$ cat src/rtl/clk_div_ctrl.sv
// clk_div_ctrl: run-time controller for a square-wave clock divider.
// Divisor changes land on half-period boundaries; clk_out always parks low.
module clk_div_ctrl #(
  parameter int CNT_W   = 32,
  parameter int DEF_DIV = 4
) (
  input  logic             clk,
  input  logic             reset,
  input  logic             en,
  input  logic             cfg_valid,
  input  logic [CNT_W-1:0] cfg_div,
  output logic             cfg_ready,
  output logic             cfg_err,
  output logic             clk_out,
  output logic             tick,
  output logic             busy
);

  typedef enum logic [1:0] {
    S_IDLE,
    S_RUN,
    S_PEND,
    S_STOP
  } state_t;

  localparam logic [CNT_W-1:0] DEF = CNT_W'(DEF_DIV);
  localparam logic [CNT_W-1:0] ONE = CNT_W'(1);

  state_t           r_state;
  logic [CNT_W-1:0] r_count;
  logic [CNT_W-1:0] r_div_act;
  logic [CNT_W-1:0] r_div_pend;
  logic             r_has_pend;
  logic             r_clk_out;
  logic             r_tick;
  logic             r_cfg_err;

  logic             w_active;
  logic             w_bound;
  logic             w_xfer;
  logic             w_xfer_ok;
  logic             w_park;
  logic [CNT_W-1:0] w_last;

  assign w_active  = (r_state != S_IDLE);
  assign w_last    = r_div_act - ONE;
  assign w_bound   = w_active && (r_count == w_last);
  assign cfg_ready = (r_state != S_PEND);
  assign w_xfer    = cfg_valid & cfg_ready;
  assign w_xfer_ok = w_xfer & (cfg_div != '0);
  // Stop completes once clk_out is low or is about to fall.
  assign w_park    = !en && (!r_clk_out || w_bound);

  assign cfg_err = r_cfg_err;
  assign clk_out = r_clk_out;
  assign tick    = r_tick;
  assign busy    = w_active;

  // Single FSM: counter, divisor registers and registered outputs.
  always_ff @(posedge clk) begin
    if (reset) begin
      r_state    <= S_IDLE;
      r_count    <= '0;
      r_div_act  <= DEF;
      r_div_pend <= '0;
      r_has_pend <= 1'b0;
      r_clk_out  <= 1'b0;
      r_tick     <= 1'b0;
      r_cfg_err  <= 1'b0;
    end else begin
      r_cfg_err <= w_xfer && (cfg_div == '0);
      r_tick    <= 1'b0;
      if (!w_active) begin
        r_count <= '0;
      end else if (w_bound) begin
        r_count   <= '0;
        r_clk_out <= ~r_clk_out;
        r_tick    <= 1'b1;
      end else begin
        r_count <= r_count + ONE;
      end

      unique case (r_state)
        S_IDLE: begin
          if (w_xfer_ok) begin
            r_div_act <= cfg_div;
          end
          if (en) begin
            r_state <= S_RUN;
          end
        end

        S_RUN: begin
          if (w_xfer_ok) begin
            r_div_pend <= cfg_div;
            r_has_pend <= 1'b1;
          end
          if (!en) begin
            r_state <= S_STOP;
          end else if (w_xfer_ok) begin
            r_state <= S_PEND;
          end
        end

        S_PEND: begin
          if (w_bound) begin
            r_div_act  <= r_div_pend;
            r_has_pend <= 1'b0;
            r_state    <= en ? S_RUN : S_STOP;
          end else if (!en) begin
            r_state <= S_STOP;
          end
        end

        S_STOP: begin
          if (w_park) begin
            // Clock is parked: any divisor waiting can land now.
            r_state    <= S_IDLE;
            r_count    <= '0;
            r_clk_out  <= 1'b0;
            r_tick     <= r_clk_out;
            r_has_pend <= 1'b0;
            if (w_xfer_ok) begin
              r_div_act <= cfg_div;
            end else if (r_has_pend) begin
              r_div_act <= r_div_pend;
            end
          end else begin
            if (w_bound && r_has_pend) begin
              r_div_act <= r_div_pend;
            end
            if (w_xfer_ok) begin
              r_div_pend <= cfg_div;
              r_has_pend <= 1'b1;
            end else if (w_bound) begin
              r_has_pend <= 1'b0;
            end
            if (en) begin
              if (w_xfer_ok || (r_has_pend && !w_bound)) begin
                r_state <= S_PEND;
              end else begin
                r_state <= S_RUN;
              end
            end
          end
        end

        default: begin
          r_state <= S_IDLE;
        end
      endcase
    end
  end

endmodule

$ cat config.mk
export PLATFORM = ihp-sg13g2
export DESIGN_NAME = clk_div_ctrl
export DESIGN_NICKNAME = d
export VERILOG_FILES = /design/src/rtl/clk_div_ctrl.sv
export SDC_FILE = /design/constraint.sdc
export NUM_CORES = 1
export LEC_CHECK = 0
export BUFFER_PORTS_ARGS = -buffer_cell sg13g2_buf_4
export CAP_MARGIN = 20
export CORE_ASPECT_RATIO = 1.25
export CORE_MARGIN = 20
export CORE_UTILIZATION = 25
export DETAILED_ROUTE_END_ITERATION = 10
export PLACE_DENSITY = 0.48
export SYNTH_ARGS = -nofsm -noshare
export SYNTH_HDL_FRONTEND = slang
export SYNTH_SLANG_ARGS = --single-unit
$ cat constraint.sdc
create_clock -name clk -period 2.3 [get_ports clk]
set_input_delay 0.23 -clock clk [delete_from_list [all_inputs] [get_ports clk]]
set_output_delay 0.23 -clock clk [all_outputs]
set_load 0.02 [all_outputs]
# Word level (Yosys, flattened, before mapping)
# Cells that the tools add are included.
[word_totals]
ff_bits = 102
latch_bits = 0
ram_bits = 0
mem_bits_ro = 0
output_inout_bits = 5
wordCells = 86
memories = 0
[classes]
n_addsub = 2
mul = 0
div = 0
order_cmp = 0
n_eq_ne = 15
shifts = 0
muxes = 37
bitwise = 3
n_reduce_logical = 21
[op_table]
columns = ["op", "n"]
rows = [
  ["two-way mux 32 bit", 12],
  ["one-hot mux 32 bit (3 select lines)", 1],
  ["one-hot mux 32 bit (2 select lines)", 1],
  ["adder 32 x 1 -> 32 bit (second input constant)", 1],
  ["equality test 32 bit", 1],
  ["zero test 32 bit", 1],
  ["nonzero test 32 bit", 1],
  ["subtractor 32 x 1 -> 32 bit (second input constant)", 1],
  ["two-way mux 2 bit", 9],
  ["two-way mux 1 bit", 12],
  ["!= test 2 bit (second input constant)", 6],
  ["!= test 3 bit (second input constant)", 4],
  ["one-hot mux 2 bit (4 select lines)", 1],
  ["nonzero test 3 bit", 2],
  ["logical AND 1 bit", 5],
  ["AND reduction 5 bit", 1],
  ["equality test 2 bit (second input constant)", 2],
  ["!= test 4 bit (second input constant)", 1],
  ["AND reduction 2 bit", 2],
  ["AND reduction 4 bit", 1],
  ["nonzero test 2 bit", 2],
  ["zero test 1 bit", 3],
  ["one-hot mux 1 bit (3 select lines)", 1],
  ["bitwise AND 1 bit", 2],
  ["other kinds (4)", 5],
]

# Longest topological paths before layout
# Gate-level depths: netlist of run 1.
[depth]
word_depth = 10
ltp_mapped = 13
ltp_nobuf = 9

# Least setup slack after synthesis of run 1
# OpenSTA, ideal clock, no wires.
[synth_timing]
kind = "register to register"
startpoint = "register r_div_act[0]"
endpoint = "register r_div_act[4]"
setup_time_ps = 134
t_arrival_ps = 2022
required_time_ps = 2166
setup_slack_ps = 144
stages_incl_launch_ff = 14
path_buffers = 4
period_less_slack_ps = 2156
cell_sequence = "dfrbpq_1 -> buf_4 -> nor4_2 -> nand4_1 -> buf_4 -> nor4_1 -> mux2_1 -> or4_1 -> or4_1 -> a21o_1 -> buf_1 -> buf_2 -> a22oi_1 -> a221oi_1"
[synth_via]
elab_chain_len = 7
[synth_rtl]
columns = ["element", "line", "text"]
rows = [
  ["start: declaration", "31", "logic [CNT_W-1:0] r_div_act;"],
  ["start signal: assignment", "86", "r_div_act <= cfg_div;"],
  ["start signal: assignment", "107", "r_div_act <= r_div_pend;"],
  ["start signal: assignment", "124", "r_div_act <= cfg_div;"],
  ["subtractor 32 x 1 -> 32 bit *", "46", "assign w_last = r_div_act - ONE;"],
  ["equality test 32 bit *", "47", "assign w_bound = w_active && (r_count == w_last);"],
  ["logical AND 1 bit *", "47", ""],
  ["logical OR 1 bit", "52", "assign w_park = !en && (!r_clk_out || w_bound);"],
  ["logical AND 1 bit", "52", ""],
  ["!= test 4 bit (no source line) (tied with other cells)", "--", ""],
  ["AND reduction 5 bit (no source line) / one-hot mux 32 bit (3 select lines) (equally long branches)", "--", ""],
]
# Mark *: on every way between the ends. The rest lies on a longest branch, timed or not.
# A chain may end at the register's enable or synchronous reset.

# Final worst setup path of run 1
[layout_timing]
startpoint = "register r_div_act[0]"
endpoint = "register r_div_act[18]"
# Same word-level chain as after synthesis.

==> results of run 1 <==
## final cells by class
type,count,area [sq um]
clock buffer,17,749
sequential,102,5000
inverter,42,229
tie,102,740
multi-input combinational,534,5670
fill,3005,30300
timing repair buffer,162,1870
clock inverter,10,54.4
## metrics by stage
step	utilization (%)	area, sq um	setup WS, ns	total power [W]
global placement	29.5	13200	-0.0786	0.00364
finish	32.1	14300	0.0149	0.00531
floorplan	-	12200	0.144	0.00330
CTS	31.6	14100	-0.00723	0.00532
global route	32.1	14300	-0.128	0.00555
detailed placement	29.5	13200	-0.0909	0.00364
## registers in the layout, summed over array words and instances (netlist names)
name,flops
r_count,32
r_div_act,32
clk_out,1
tick,1
r_state,2
r_div_pend,32
r_has_pend,1
cfg_err,1
## kinds of logic (layout without fill, tap and decap cells)
family | count (synthesis) | in the layout
flip-flops | 102 | 102
AO/OA/AOI/OAI | 136 | 136
XOR/XNOR | 60 | 60
buffers and inverters | 97 | 231
other | 1 | 102
multiplexers | 11 | 11
AND/OR/NAND/NOR | 327 | 327
## worst register-to-register path: stages (launching register included)
cell and delay (ns):
dfrbpq_2 0.18, nor4_2 0.13, buf_2 0.12, buf_1 0.08
nand4_1 0.13, buf_4 0.14, buf_8 0.08, o21ai_1 0.09
nand3_1 0.16, or4_1 0.27, or4_1 0.23, a21o_1 0.17
buf_8 0.11, buf_4 0.08, a22oi_1 0.09, a221oi_1 0.09
## power by group
part | total (W) | switching, W | internal [W]
registers | 0.00266 | 0.0000693 | 0.00259
clock network | 0.00163 | 0.000570 | 0.00105
logic | 0.00103 | 0.000550 | 0.000480
## timing repair
item                       in CTS  in global routing
setup buffers                   9                  8
resized for setup              12                 20
setup endpoints to repair      32                 67
pin swaps                      13                 28
## metal layers
layer | global-route usage (%) | wire length [um] | up-vias
Metal2 | 12.9 | 13300 | 2459
Metal5 | 0 | 0 | -
Metal4 | 0.267 | 688 | 0
Metal3 | 7.91 | 10300 | 93
Metal1 | - | - | 3010
## cells in the mapped netlist (all sizes together) (5+ instances only)
master	n	area, sq um
nand3b	5	63.5
nand2	90	657
a21oi	47	437
nand3	16	145
nor2	57	421
nand4	15	163
or4	8	116
nor3	23	223
nor2b	14	127
nor4	25	316
xnor2	29	421
mux2	11	200
xor2	31	450
inv	42	229
and4	9	131
and2	13	118
nand2b	40	363
a22oi	33	358
a21o	6	76.2
o21ai	13	118
buf	55	606
a221oi	37	537
dfrbpq	102	5000
## how the worst max path moves through the flow
stage	endpoint	slack, ns	depth (start not counted)
CTS	r_div_act[12]	-0.007	12
floorplan	r_div_act[4]	0.14	13
finish	r_div_act[18]	0.01	15
global placement	r_div_act[5]	-0.08	11
detailed placement	r_div_act[12]	-0.09	11
global route	r_div_act[12]	-0.13	15
==> flow_summary_export.csv, run 1 <==
group,metric,value,unit
clock_network,htreeDepth,4,
synth,avgSynthCellArea,15.6,sq um
final_layout,n_antenna_cell,0,
synth,muxShareOfSynthArea,1.75,%
min_path,worstHoldEndpoint,"r_div_pend[23]",
synth,yosysSeqAreaShare,43.8,%
worst_setup_path,cp_num_buf_inv,6,
worst_setup_path,r2r-end,"r_div_act[18]",
min_path,hold_path_depth,3,
drt,dr.pass1.iters,4,
worst_setup_path,r2r-start,"r_div_act[0]",
min_path,holdCritStartpoint,"cfg_div[23]",
final_layout,synthToLayoutAreaGrowth,25.4,%
placed_design,hpwl,19500,um
final_layout,drive_above_1_share,13.0,%
clock_network,clock_path_buffers,2,
placed_design,port_buffers,40,
floorplanning,io_pins,41,
clock_network,cts_inserted_buffers,17,
worst_setup_path,crit_start,"r_div_act[0]",
final_layout,final_nets,997,
min_path,holdCritPathClass,"in -> reg",
worst_setup_path,crit_family,"simple AND/OR/NAND/NOR gates",
drt,first_iter_violations,315,
worst_setup_path,worstPathArrival,2.46,ns
drt,remaining_drc_errors,0,
timing,clock_skew,0.00639,ns
worst_setup_path,required,2.47,ns
timing,finalSetupTns,0,ns
synth,synth_compound_area_share,13.4,%
synth,synthFlopType,"dfrbpq_1",
outcome,violations,"fanout limit",
synth,syn-cell-area,11400,sq um
timing,slew_headroom,89.1,%
worst_setup_path,r2r_cells,15,
grt,grt_pass1_vias,5826,
floorplanning,fp.dieH,279,um
run,maxCapViolations,0,
worst_setup_path,r2r_slack,0.01,ns
grt,grt_antenna_before_repair,0,
power,peakVddDrop,6.05,mV
drt,wl,24300,um
grt,grtUsageTotal,5.13,%
worst_setup_path,worstSetupStartpointType,"register",
final_layout,final_common_cell,"tiehi",
power,leakage,1950,nW
synth,synthCells,734,
synth,yosys_warnings,1,
synth,synth_xor_area_share,7.63,%
timing,rsz0062_at_grt,"true",
drt,wire_per_inst,25.1,um
worst_setup_path,max_stage_delay,0.27,ns
clock_network,clk_pin_slew_worst_paths,0.03,ns
floorplanning,placementRows,62,
drt,vias_per_cell,5.74,
clock_network,cts-root-buf,"buf_8",
drt,ant_nets,0,
worst_setup_path,critPathSlowestCell,"or4_1",
synth,synth_comb_area_leader,"simple AND/OR/NAND/NOR gates",
worst_setup_path,critPathMaxFanout,7,
timing,setup_viol,0,
outcome,status,"finished, violations left",
grt,grt_max_degree,17,
timing,holdWs,0.111,ns
floorplanning,die_w,231,um
timing,hold_viol,0,
timing,max_freq,438,MHz
timing,fin_crit_sh,99.4,%
synth,synth_cell_types,36,
floorplanning,start_util,25.6,%
worst_setup_path,path_class,"reg -> reg",
clock_network,cts_sinks,102,
grt,gr-total-overflow,0,
floorplanning,num_tap_cells,0,
final_layout,instances_no_fill,969,
synth,synth-simple-area-share,26.1,%
worst_setup_path,cp-end-kind,"register",
placed_design,place_congestion,0.492,
final_layout,final_cell_mix,"tiehi (102), dfrbpq_1 (101), nand2_1 (89), buf_1 (78), buf_4 (55)",
timing,min_period,2.29,ns
clock_network,clock_latency,0.30,ns
timing,worst_pin_slew,0.274,ns
synth,ys_seq_elements,102,
floorplanning,core_area,44700,sq um
drt,via_count,5562,
floorplanning,dieArea,64500,sq um
power,p_per_area,371,nW/um^2
clock_network,postCtsHoldBufs,0,
timing,drv_fanout,1,
placed_design,placed_cells,925,
timing,drv_slew,0,
grt,grt_pass1_wl,38000,um
clock_network,cts_tree,"done",
worst_setup_path,cp_cell_sequence,"nor4_2, buf_2, buf_1, nand4_1, buf_4, buf_8, o21ai_1, nand3_1, or4_1, or4_1, a21o_1, buf_8, buf_4, a22oi_1, a221oi_1",
No activity file was read; power rests on OpenSTA's default activity.
==> run 2: changes to the inputs <==
--- a/config.mk
+++ b/config.mk
@@ -9,2 +9,4 @@
 export CAP_MARGIN = 20
+export CELL_PAD_IN_SITES_DETAIL_PLACEMENT = 1
+export CELL_PAD_IN_SITES_GLOBAL_PLACEMENT = 1
 export CORE_ASPECT_RATIO = 1.25
@@ -13,3 +15,4 @@
 export DETAILED_ROUTE_END_ITERATION = 10
-export PLACE_DENSITY = 0.48
+export GPL_ROUTABILITY_DRIVEN = 1
+export PLACE_DENSITY = 0.55
 export SYNTH_ARGS = -nofsm -noshare
==> constraint.sdc (replaced) <==
create_clock -name clk -period 2.3 [get_ports clk]
set_input_delay 0.575 -clock clk [delete_from_list [all_inputs] [get_ports clk]]
set_output_delay 0.575 -clock clk [all_outputs]
set_load 0.02 [all_outputs]
==> flow_summary_export.csv, run 2 (synthesized netlist as in run 1, its figures left out) <==
group,metric,value,unit
outcome,status,"finished, violations left",
outcome,violations,"fanout limit",
grt,gr-total-overflow,0,
min_path,holdCritPathClass,"reg -> reg",
power,peakVddDrop,5.86,mV
grt,grt_antenna_before_repair,0,
clock_network,htreeDepth,4,
drt,wl,25600,um
grt,grt_pass1_vias,6014,
floorplanning,num_tap_cells,0,
floorplanning,fp.dieH,279,um
clock_network,clk_pin_slew_worst_paths,0.03,ns
placed_design,port_buffers,40,
final_layout,final_common_cell,"tiehi",
worst_setup_path,worstPathArrival,2.37,ns
final_layout,fin_util,32.4,%
timing,slew_headroom,89.5,%
worst_setup_path,cp_num_buf_inv,5,
timing,finalSetupTns,0,ns
worst_setup_path,path_class,"reg -> reg",
power,leakage,1870,nW
timing,fin_crit_sh,95.1,%
final_layout,drive_above_1_share,14.3,%
floorplanning,dieArea,64500,sq um
drt,vias_per_cell,5.66,
floorplanning,die_w,231,um
placed_design,place_congestion,0.493,
drt,wire_per_inst,26.1,um
floorplanning,core_area,44700,sq um
clock_network,cts_sinks,102,
clock_network,cts-root-buf,"buf_8",
drt,dr.pass1.iters,4,
drt,via_count,5549,
final_layout,reg.largest.list,"r_count (32), r_div_act (32), r_div_pend (32)",
drt,first_iter_violations,273,
timing,max_freq,457,MHz
final_layout,n_antenna_cell,0,
worst_setup_path,crit_family,"simple AND/OR/NAND/NOR gates",
clock_network,clock_path_buffers,2,
worst_setup_path,required,2.48,ns
grt,grt_max_degree,17,
timing,hold_viol,0,
floorplanning,io_pins,41,
worst_setup_path,max_stage_delay,0.26,ns
grt,gr-usage-metal2,14.5,%
clock_network,cts_inserted_buffers,17,
clock_network,cts_tree,"done",
floorplanning,start_util,25.6,%
grt,grt_pass1_wl,40500,um
power,p_per_area,370,nW/um^2
placed_design,hpwl,21100,um
clock_network,postCtsHoldBufs,0,
timing,drv_fanout,1,
worst_setup_path,cp-end-kind,"register",
timing,min_period,2.19,ns
worst_setup_path,critPathSlowestCell,"or4_1",
clock_network,clock_latency,0.31,ns
final_layout,final_cell_mix,"tiehi (102), dfrbpq_1 (101), nand2_1 (82), buf_1 (78), nor2_1 (55)",
worst_setup_path,worstSetupStartpointType,"register",
grt,grt.busiest_layer,"Metal2",
floorplanning,placementRows,62,
timing,worst_pin_slew,0.262,ns
final_layout,synthToLayoutAreaGrowth,26.8,%
grt,metal4_usage,0,%
final_layout,final_nets,1008,
grt,use_metal3,8.30,%
timing,holdWs,0.308,ns
grt,grtUsageTotal,5.52,%
worst_setup_path,critPathMaxFanout,8,
timing,rsz0062_at_grt,"true",
timing,drv_slew,0,
timing,setup_viol,0,
drt,remaining_drc_errors,0,
drt,ant_nets,0,
timing,clock_skew,0.00763,ns
worst_setup_path,cp_cell_sequence,"nor4_2, buf_2, nand4_1, buf_4, buf_8, nor3_1, xnor2_1, or4_1, or4_1, a21o_1, buf_8, buf_2, a22oi_1, a221oi_1",
run,maxCapViolations,0,
-- run 2: repair_timing --
action | in CTS | in global routing
resized for setup | 3 | 15
hold endpoints to repair | 0 | 0
pin swaps | 1 | 35
setup endpoints to repair | 59 | 65
setup buffers | 1 | 4
cloned | 0 | 0
-- run 2: cell type report --
type / instances / area, sq um
fillers: 3278 / 30200
clock buffers: 17 / 749
inverters: 42 / 229
flip-flops and latches: 102 / 5000
repair buffers: 173 / 2030
tie cells: 102 / 740
multi-input cells: 534 / 5680
clock inverters: 10 / 54.4
-- run 2: power breakdown --
part	switching [W]	internal, W	total [W]
registers	0.0000693	0.00259	0.00266
logic	0.000561	0.000518	0.00108
clock network	0.000561	0.00106	0.00162
-- run 2: final timing paths --
check | start | to | slack (ns) | cells past startpoint
hold reg to reg | r_div_pend[5] | r_div_pend[5] | 0.31 | 2
setup / recovery | r_div_act[0] | r_div_act[7] | 0.11 | 14
hold / removal | r_div_pend[5] | r_div_pend[5] | 0.31 | 2
setup reg to reg | r_div_act[0] | r_div_act[7] | 0.11 | 14
-- run 2: through the flow --
stage | worst slack [ns] | std cells | total power (W) | area [sq um]
after floorplan | 0.144 | 835 | 0.00330 | 12200
after global placement | -0.0536 | 948 | 0.00373 | 13500
after detailed placement | -0.0502 | 948 | 0.00374 | 13500
after CTS | 0.00335 | 976 | 0.00539 | 14400
after global routing | -0.0741 | 980 | 0.00561 | 14500
final | 0.113 | 980 | 0.00536 | 14500
-- run 2: worst reg2reg max path: cells and delay by family (launching register included) --
| kind | cells | stage delay [ns] |
|---|---|---|
| buffers and inverters | 5 | 0.52 |
| xor gates and xnor gates | 1 | 0.15 |
| and+or+nand+nor | 5 | 0.87 |
| AOI/OAI and AO/OA | 3 | 0.34 |
| DFF | 1 | 0.18 |
-- run 2: layer usage --
metal,vias up,wire (um)
Metal5,-,0
Metal4,0,526
Metal3,72,10800
Metal2,2436,14300
Metal1,3041,-
==> run 3: changes to the inputs <==
- CORE_MARGIN: 20 -> 30
==> flow_summary_export.csv, run 3 (synthesized netlist as in run 1, its figures left out) <==
group,metric,value,unit
final_layout,final_common_cell,"tiehi",
drt,ant_nets,0,
drt,via_count,5596,
run,maxCapViolations,0,
worst_setup_path,required,2.47,ns
timing,fin_crit_sh,98.3,%
worst_setup_path,crit_family,"simple AND/OR/NAND/NOR gates",
worst_setup_path,path_class,"reg -> reg",
worst_setup_path,r2r-start,"r_div_act[0]",
grt,grt.busiest_layer,"Metal2",
drt,remaining_drc_errors,0,
placed_design,placed_area,13600,sq um
floorplanning,fp.dieH,299,um
timing,slew_headroom,89.1,%
power,comb_power_share,21.3,%
timing,max_freq,442,MHz
outcome,status,"finished, violations left",
min_path,holdCritPathClass,"reg -> reg",
final_layout,final_cell_mix,"tiehi (102), dfrbpq_1 (99), buf_1 (95), nand2_1 (88)",
grt,grtUsageTotal,4.77,%
clock_network,postCtsHoldBufs,0,
min_path,worstHoldEndpoint,"r_div_pend[30]",
placed_design,hpwl,21500,um
floorplanning,die_w,251,um
clock_network,clock_path_buffers,2,
final_layout,n_antenna_cell,0,
clock_network,htreeDepth,4,
power,peakVddDrop,7.14,mV
clock_network,cts-root-buf,"buf_8",
grt,gr-usage-metal2,12.4,%
floorplanning,num_tap_cells,0,
min_path,holdCritStartpoint,"r_div_pend[30]",
drt,first_iter_violations,238,
final_layout,final_nets,1025,
clock_network,cts_tree,"done",
timing,worst_pin_slew,0.274,ns
worst_setup_path,r2r_cells,14,
final_layout,drive_above_1_share,14.3,%
grt,gr-total-overflow,0,
grt,use_metal3,7.16,%
power,internal_power,0.00422,W
worst_setup_path,cp-end-kind,"register",
grt,metal4_usage,0,%
final_layout,synthToLayoutAreaGrowth,30.0,%
clock_network,cts_inserted_buffers,17,
grt,grt_pass1_wl,41000,um
placed_design,place_congestion,0.483,
timing,clock_skew,0.00840,ns
power,seq_power_share,48.9,%
floorplanning,placementRows,63,
final_layout,reg.largest.list,"r_count (32), r_div_act (32), r_div_pend (32)",
final_layout,instances_no_fill,997,
timing,rsz0062_at_grt,"true",
outcome,violations,"fanout limit",
power,sw_frac_of_total,22.4,%
floorplanning,io_pins,41,
timing,drv_fanout,1,
worst_setup_path,critPathMaxFanout,8,
power,switchingPower,0.00122,W
floorplanning,core_area,45400,sq um
power,pwr-share-clk,29.8,%
worst_setup_path,critPathSlowestCell,"or4_1",
drt,vias_per_cell,5.61,
timing,drv_slew,0,
placed_design,port_buffers,40,
placed_design,placed_cells,954,
drt,wire_per_inst,26.5,um
floorplanning,start_util,25.2,%
clock_network,clock_latency,0.31,ns
drt,dr.pass1.iters,4,
min_path,hold_path_depth,2,
timing,setup_viol,0,
worst_setup_path,max_stage_delay,0.26,ns
timing,min_period,2.26,ns
worst_setup_path,r2r_slack,0.04,ns
grt,grt_antenna_before_repair,0,
worst_setup_path,worstSetupStartpointType,"register",
timing,hold_viol,0,
floorplanning,dieArea,75100,sq um
final_layout,fin_area,14800,sq um
clock_network,clk_pin_slew_worst_paths,0.03,ns
clock_network,cts_sinks,102,
grt,grt_pass1_vias,6136,
worst_setup_path,cp_cell_sequence,"nor4_2, buf_2, buf_2, nand4_1, mux2_1, nand3_1, or4_1, nor4_2, buf_1, a21oi_2, buf_4, buf_8, a22oi_1, a221oi_1",
worst_setup_path,cp_num_buf_inv,5,
worst_setup_path,r2r-end,"r_div_act[26]",
power,p_per_area,367,nW/um^2
worst_setup_path,worstPathArrival,2.43,ns
drt,wl,26400,um
power,leakage,1900,nW
grt,grt_max_degree,17,
[run 3: cell count changes in the layout (fill, tap and decap cells not counted), moves of 2 or more]
cell / delta
buf_16: +5
dfrbpq_2: +2
buf_2: -7
dfrbpq_1: -2
buf_8: +3
nand2_2: -6
buf_1: +17
nand2_1: +6
nor4_2: +2
nor4_1: -2
nor2_2: +3
nor2_1: -3
[run 3: power groups by stage]
stage          clock (W)  combinational [W]  sequential (W)
3_3_place_gp           0            0.00108         0.00268
6_report         0.00162            0.00116         0.00266
3_5_place_dp           0            0.00109         0.00268
4_1_cts          0.00167            0.00110         0.00266
2_1_floorplan          0           0.000633         0.00267
5_1_grt          0.00173            0.00128         0.00268
[run 3: layer usage]
layer	vias to the layer above	wire length [um]
Metal5	-	0
Metal4	0	312
Metal3	38	10800
Metal2	2490	15300
Metal1	3068	-
[run 3: repair_timing]
action	4_1_cts	5_1_grt
endpoints found under the hold margin	0	0
resized for setup	0	41
pin swaps	2	52
setup buffers	2	14
setup endpoints to repair	8	69
[run 3: final cells by class]
type                       instances  area (sq um)
timing repair buffer             190          2380
inverter                          42           229
fill                            3295         30500
multi-input combinational        534          5700
tie                              102           740
clock inverter                    10          54.4
sequential                       102          5000
clock buffer                      17           749
[run 3: how the worst max path moves through the flow]
stage / from / to / slack (ns) / depth (start not counted)
detailed placement: cfg_div[25] / r_div_act[22] / -0.05 / 12
finish: r_div_act[0] / r_div_act[26] / 0.04 / 14
floorplan: r_div_act[0] / r_div_act[4] / 0.14 / 13
global route: r_div_act[0] / r_div_act[22] / -0.10 / 14
CTS: r_div_act[1] / r_div_act[26] / 0.02 / 13
global placement: r_div_act[1] / r_div_act[0] / -0.007 / 14
[run 3: stage by stage]
stage          total power (W)  setup slack (ns)   TNS, ns  utilization [%]  hold WS (ns)
2_1_floorplan          0.00330             0.144         0                -         0.282
3_3_place_gp           0.00376          -0.00720  -0.00720             30.0         0.296
3_5_place_dp           0.00377           -0.0468    -0.121             30.0         0.299
4_1_cts                0.00543            0.0175         0             31.9         0.308
5_1_grt                0.00569            -0.100     -2.08             32.7         0.322
6_report               0.00544            0.0399         0             32.7         0.305
[run 3: tightest hold or removal path, cell delays in order (launching register included)]
cell and delay [ns]:
dfrbpq_1 0.18, nand2b_1 0.04, a21oi_1 0.05
